**src/rtl/instr_mem_loader.sv**
```systemverilog
// Byte-stream program loader: packs 4 bytes MSB-first into a 32-bit instruction
// and writes it to consecutive instruction-memory addresses, holding the CPU meanwhile.
module instr_mem_loader #(
  parameter int ADDR_W = 8
) (
  input  logic              clk,
  input  logic              rst_n,
  input  logic              start,
  input  logic [ADDR_W-1:0] start_addr,
  input  logic [ADDR_W:0]   word_count,
  input  logic              in_valid,
  input  logic [7:0]        in_data,
  output logic              in_ready,
  output logic              wr_en,
  output logic [ADDR_W-1:0] wr_addr,
  output logic [31:0]       wr_data,
  output logic              busy,
  output logic              cpu_hold,
  output logic              done,
  output logic [7:0]        checksum
);

  typedef enum logic [1:0] {
    IDLE    = 2'd0,
    COLLECT = 2'd1,
    WRITE   = 2'd2,
    DONE    = 2'd3
  } state_t;

  localparam logic [ADDR_W:0]   MAX_WORDS = {1'b1, {ADDR_W{1'b0}}};
  localparam logic [ADDR_W-1:0] ADDR_ONE  = {{(ADDR_W-1){1'b0}}, 1'b1};
  localparam logic [ADDR_W:0]   REM_ONE   = {{ADDR_W{1'b0}}, 1'b1};

  state_t            state_q, state_d;
  logic [ADDR_W-1:0] addr_q, addr_d;
  logic [ADDR_W:0]   rem_q, rem_d;
  logic [1:0]        idx_q, idx_d;
  logic [31:0]       word_q, word_d;
  logic [7:0]        cks_q, cks_d;

  // State and datapath registers; reset discards any partial word.
  always_ff @(posedge clk or negedge rst_n) begin
    if (!rst_n) begin
      state_q <= IDLE;
      addr_q  <= '0;
      rem_q   <= '0;
      idx_q   <= 2'd0;
      word_q  <= 32'd0;
      cks_q   <= 8'd0;
    end else begin
      state_q <= state_d;
      addr_q  <= addr_d;
      rem_q   <= rem_d;
      idx_q   <= idx_d;
      word_q  <= word_d;
      cks_q   <= cks_d;
    end
  end

  // Next-state and datapath update.
  always_comb begin
    state_d = state_q;
    addr_d  = addr_q;
    rem_d   = rem_q;
    idx_d   = idx_q;
    word_d  = word_q;
    cks_d   = cks_q;
    case (state_q)
      IDLE: begin
        if (start) begin
          addr_d = start_addr;
          // counts above the memory depth are clamped to a full-memory load
          rem_d  = (word_count > MAX_WORDS) ? MAX_WORDS : word_count;
          cks_d  = 8'd0;
          idx_d  = 2'd0;
          word_d = 32'd0;
          if (word_count == '0) begin
            state_d = DONE;
          end else begin
            state_d = COLLECT;
          end
        end else begin
          state_d = IDLE;
        end
      end
      COLLECT: begin
        if (in_valid) begin
          case (idx_q)
            2'd0:    word_d[31:24] = in_data;
            2'd1:    word_d[23:16] = in_data;
            2'd2:    word_d[15:8]  = in_data;
            2'd3:    word_d[7:0]   = in_data;
            default: word_d        = word_q;
          endcase
          cks_d = cks_q ^ in_data;
          idx_d = idx_q + 2'd1;
          if (idx_q == 2'd3) begin
            state_d = WRITE;
          end else begin
            state_d = COLLECT;
          end
        end else begin
          state_d = COLLECT;
        end
      end
      WRITE: begin
        addr_d = addr_q + ADDR_ONE;
        rem_d  = rem_q - REM_ONE;
        idx_d  = 2'd0;
        if (rem_q == REM_ONE) begin
          state_d = DONE;
        end else begin
          state_d = COLLECT;
        end
      end
      DONE: begin
        state_d = IDLE;
      end
      default: begin
        state_d = IDLE;
      end
    endcase
  end

  // Outputs decode straight from registers, so in_valid never reaches in_ready.
  assign in_ready = (state_q == COLLECT);
  assign wr_en    = (state_q == WRITE);
  assign wr_addr  = addr_q;
  assign wr_data  = word_q;
  assign busy     = (state_q != IDLE);
  assign cpu_hold = (state_q != IDLE);
  assign done     = (state_q == DONE);
  assign checksum = cks_q;

endmodule

```
**config.mk**
```make
export PLATFORM = ihp-sg13g2
export DESIGN_NAME = instr_mem_loader
export DESIGN_NICKNAME = d
export VERILOG_FILES = /design/src/rtl/instr_mem_loader.sv
export SDC_FILE = /design/constraint.sdc
export NUM_CORES = 1
export LEC_CHECK = 0
export BUFFER_PORTS_ARGS = -buffer_cell sg13g2_buf_2
export CAP_MARGIN = 0
export CORE_ASPECT_RATIO = 1.75
export CORE_MARGIN = 25
export CORE_UTILIZATION = 30
export DETAILED_ROUTE_END_ITERATION = 16
export SLEW_MARGIN = 5
export SYNTH_ARGS = -nofsm -noshare
export SYNTH_HDL_FRONTEND = slang
export SYNTH_SLANG_ARGS = --single-unit
```
**constraint.sdc**
```tcl
create_clock -name clk -period 2 [get_ports clk]
set_clock_uncertainty 0.15 [all_clocks]
set_input_delay 0.5 -clock clk [delete_from_list [all_inputs] [get_ports clk]]
set_output_delay 0.5 -clock clk [all_outputs]
set_load 0.05 [all_outputs]
```
# ---- Word level (Yosys, flattened, before mapping)
# Cells that the tools add are included.
dict set report word_totals {
  register_bits 61
  output_inout_bits 53
  input_bits 29
}
dict set report classes {
  magnitude_cmp 1
  n_mux 24
  n_addsub 3
  n_reduce_logical 14
  n_bitwise 1
  n_eq_ne 13
}
# operator count
set ops {}
lappend ops {{32-bit 2-to-1 mux} 2}
lappend ops {{32-bit one-hot mux with 2 select lines} 1}
lappend ops {{8-bit 2-to-1 mux} 7}
lappend ops {{8-bit one-hot mux with 2 select lines} 2}
lappend ops {{9-bit 2-to-1 mux} 2}
lappend ops {{9-bit one-hot mux with 2 select lines} 1}
lappend ops {{4-bit AND reduction} 4}
lappend ops {{2-bit 2-to-1 mux} 7}
lappend ops {{9-bit by 1-bit == test with 1-bit output (second input constant)} 1}
lappend ops {{9-bit > comparator (second input constant)} 1}
lappend ops {{9-bit logical NOT} 1}
lappend ops {{9-bit by 1-bit subtractor with 9-bit output (second input constant)} 1}
lappend ops {{8-bit by 1-bit adder with 8-bit output (second input constant)} 1}
lappend ops {{2-bit == test (second input constant)} 4}
lappend ops {{2-bit by 1-bit inequality test with 1-bit output (second input constant)} 4}
lappend ops {{2-bit one-hot mux with 4 select lines} 1}
lappend ops {{8-bit XOR} 1}
lappend ops {{2-bit one-hot mux with 3 select lines} 1}
lappend ops {{3-bit AND reduction} 2}
lappend ops {{2-bit nonzero test} 3}
lappend ops {{2-bit by 1-bit == test with 1-bit output (second input constant)} 2}
lappend ops {{2-bit logical NOT} 2}
lappend ops {{2-bit inequality test (second input constant)} 2}
lappend ops {{3-bit nonzero test} 1}
lappend ops {{other kinds (2)} 2}

# ---- Logic depth before layout (Yosys ltp)
dict set report logic_depth {
  depth_word 4
  mapped_depth 7
  depth_no_buf 5
}

# ---- Least setup slack after synthesis
# Ideal clock, no wire load.
dict set report synth_path {
  path_type {register to output}
  start {reg state_q[0]}
  end {out cpu_hold}
  required_time_ns 1.350
  stages_incl_launch_ff 6
  t_arrival_ns 0.937
  n_path_buf 3
  setup_slack_ns 0.413
  path_cell_list {dfrbpq_1 buf_8 buf_1 nor2_1 inv_1 buf_1}
}
dict set report synth_via {
  elab_chain_cells 1
}
# element line_no
set synth_lines {}
lappend synth_lines {{from (decl)} 34} ;# state_t state_q, state_d;
lappend synth_lines {{from (signal assigned)} 51} ;# state_q <= state_d;
lappend synth_lines {{2-bit nonzero test} n/a}
lappend synth_lines {{to (decl)} 18} ;# output logic cpu_hold,
# No other way between the ends.

# ---- Worst setup path after layout
dict set report layout_path {
  start {reg state_q[0]}
  end {out wr_en}
}
dict set report layout_via {
  elab_chain_cells 1
}
# element line_no
set layout_lines {}
lappend layout_lines {{2-bit == test} 127} ;# assign wr_en = (state_q == WRITE);
lappend layout_lines {{to (decl)} 14} ;# output logic wr_en,
# No other way between the ends.

==> flow_summary.ini <==
[sta]
slew_headroom_pct = 80.88
drv_fanout = 1
finalSetupViolations = 0
layout_worst_path_cycle_share_pct = 89.08
layout_min_cycle_time_ns = 1.782
worst_slew_pin_slew_ns = 0.4794
hold_violations = 0
setup-tns-final_ns = 0
slew_violations = 0
fmax_ghz = 0.5613
setup_repair_after_global_routing_missed_its_margin = no

[logic_synthesis]
synth.avg_cell_area_um2 = 19.50
yosys-top-cells-area = sg13g2_dfrbpq_1 55%, sg13g2_mux2_1 11%, sg13g2_nand3_1 3.9%, sg13g2_and2_1 3.2%, sg13g2_o21ai_1 3.0%
synthesis.nets = 306
synth_top_flop_cell = sg13g2_dfrbpq_1
synth-warning-count = 1
synth_top_area_share_pct = 55.33
synthesized_instance_count = 277
post_synth_instance_area_mm2 = 0.005401
synth.ff_latch_count = 61
netlist.top_cell.by_area = sg13g2_dfrbpq_1
synth-seq-area-share_pct = 55.33
post_synth_num_cell_types = 31

[cts]
post-cts-setup-buffers = 0
clockBufferDepth = 2
clockRootBuffer = sg13g2_buf_8
tritoncts = built
insertion_delay_ns = 0.29
clk_pin_slew_ns = 0.03
clock_sinks = 61
htree_levels = 4
cts_resized = 0
postCtsHoldBufs = 0
numCtsBuffers = 17

[min_path]
min_path_type = flip-flop to flip-flop

[floorplanning]
tapCellCount = 0
die_w_um = 151.4
die_area_mm2 = 0.03445
fp.dieH_um = 227.5
num_rows = 46
ioPinCount = 82
coreArea_mm2 = 0.01753
floorplan.initialDensity_pct = 30.82

[cells_and_area]
n_antenna_cell = 0
total_area_of_multi_input_combinational_cells_mm2 = 0.002166
flow.area_growth_from_synthesis_pct = 27.04
ff_latch_area_mm2 = 0.002988
final.fill_count = 1085
post_route_cells_drive_above_1_share_pct = 28.39
finalNonFillerCells = 384
final_nets = 412

[drt]
detail_route.first_pass.iterations = 4
drc = 0
detail_route.wl_per_cell_um = 33.30
drt_iter0_drc = 176
route.vias.total = 2376
wirelength_um = 12790
drtAntennaViolNets = 0
vias_per_cell = 6.188

[power_and_ir_drop]
vdd_drop_max_v = 0.007793
power.density_mw_per_mm2 = 944.1
post-layout-total-power_mw = 6.478
power.leakage_nw = 714.6

[critical_path]
max_stage_delay_ns = 0.22
critical_path.n_buffers_inverters = 3
cp_top_family = buffers and inverters
setup.worst_path.end_class = output port
path_cells = buf_2, nand2b_2, inv_2, buf_2
start_kind = flip-flop
worstPathArrival_ns = 1.13
critical_path.most_common_cell = sg13g2_buf_2
worst_path_max_delay_cell = sg13g2_dfrbpq_1
critical_path_peak_fanout = 8
criticalPathCategory = flip-flop to output port
worstPathRequired_ns = 1.35

[job]
cap_viol_max_count = 0

[place]
place_inst = 364
port_buffers = 81
place.detailed.hpwl_um = 10600
gp_congestion = 0.5471

[global_route]
grt_usage_pct = 5.271
grt_first_pass_wirelength_um = 19220
antenna_violations_before_repair = 0
grt_max_degree = 17
first_global_vias = 2553
gr-total-overflow = 0

[status]
violations = max-fanout violations
result_of_the_run = complete, but fails checks
[stage by stage]
stage / setup WS [ns] / hold slack [ns] / cell area (um^2) / utilization [%]
after floorplan: 0.4133 / 0.1222 / 5401 / -
after global placement: 0.4203 / 0.1318 / 6096 / 34.78
after detailed placement: 0.3524 / 0.1461 / 6096 / 34.78
after CTS: 0.1980 / 0.1533 / 6862 / 39.15
after global routing: 0.1329 / 0.1658 / 6862 / 39.15
final: 0.2184 / 0.1489 / 6862 / 39.15
[synth_stat cells (3+ instances only)]
cell type        instances
sg13g2_a21o_1            5
sg13g2_a21oi_1          11
sg13g2_a221oi_1          3
sg13g2_a22oi_1           8
sg13g2_and2_1           19
sg13g2_and4_1            4
sg13g2_buf_1             8
sg13g2_buf_4             3
sg13g2_buf_8             4
sg13g2_dfrbpq_1         61
sg13g2_inv_1             5
sg13g2_mux2_1           33
sg13g2_nand2_1          12
sg13g2_nand2b_1          7
sg13g2_nand3_1          23
sg13g2_nand3b_1          3
sg13g2_nor2_1           18
sg13g2_nor2b_1           3
sg13g2_nor3_1            4
sg13g2_o21ai_1          18
sg13g2_xnor2_1           9
[power by group]
part	switching, mW	internal, mW	total [mW]
sequential	0.250	2.43	2.68
combinational	1.39	0.778	2.17
clock	0.431	1.20	1.63
total	2.08	4.40	6.48
[layout make-up]
class,count,share of cell area [%]
sequential,61,43.55
clock buffer,17,10.92
timing repair buffer,103,13.11
multi-input combinational,193,31.57
clock inverter,3,0.2380
inverter,7,0.6081
[metal layers]
metal	up-vias	global-route usage [%]	wire length [um]
Metal5	-	0	0
Metal4	0	0	172
Metal3	39	7.980	5619
Metal2	1095	13.81	6998
Metal1	1242	-	-
[kinds of logic after synthesis]
| group | count (synthesis) | share of synthesized area, % |
|---|---|---|
| compound gates | 45 | 8.460 |
| flops | 61 | 55.33 |
| simple gates | 106 | 18.14 |
| mux | 33 | 11.09 |
| xor+xnor | 9 | 2.419 |
| buf+inv | 23 | 4.569 |
[flip-flops by register name (all words and copies together) (netlist names)]
signal and cells:
wr_data 32, wr_addr 8, checksum 8, idx_q 2, rem_q 9, state_q 2
[worst reg2reg max path: cells and delay by family (launching register included)]
family                 cells  stage delay [ns]
buffers and inverters      1             0.15
multiplexers               1             0.20
AND/OR/NAND/NOR            3             0.68
flip-flops                 1             0.24
[cell usage in the layout, fill, tap and decap left out, types with 9 or more instances in the layout]
cell type	instances
sg13g2_buf_16	16
sg13g2_xnor2_1	9
sg13g2_nand2_1	12
sg13g2_a21oi_1	11
sg13g2_mux2_1	33
sg13g2_nand3_1	23
sg13g2_buf_2	84
sg13g2_nor2_1	18
sg13g2_o21ai_1	18
sg13g2_and2_1	19
sg13g2_dfrbpq_1	61
sg13g2_buf_1	19
[final timing paths]
| path | start | end | slack, ns | cells past startpoint |
|---|---|---|---|---|
| setup / recovery | state_q[0]$_DFF_PN0_ | wr_en | 0.22 | 4 |
| hold / removal | rem_q[7]$_DFFE_PN0P_ | rem_q[7]$_DFFE_PN0P_ | 0.15 | 2 |
| setup reg to reg | state_q[1]$_DFF_PN0_ | wr_data[5]$_DFFE_PN0P_ | 0.47 | 5 |
| hold reg to reg | rem_q[7]$_DFFE_PN0P_ | rem_q[7]$_DFFE_PN0P_ | 0.15 | 2 |
| max in group asynchronous | rst_n | wr_addr[0]$_DFFE_PN0P_ | 0.96 | 3 |
| min in group asynchronous | rst_n | checksum[2]$_DFFE_PN0P_ | 0.31 | 1 |
(Power assumes the default switching activity.)
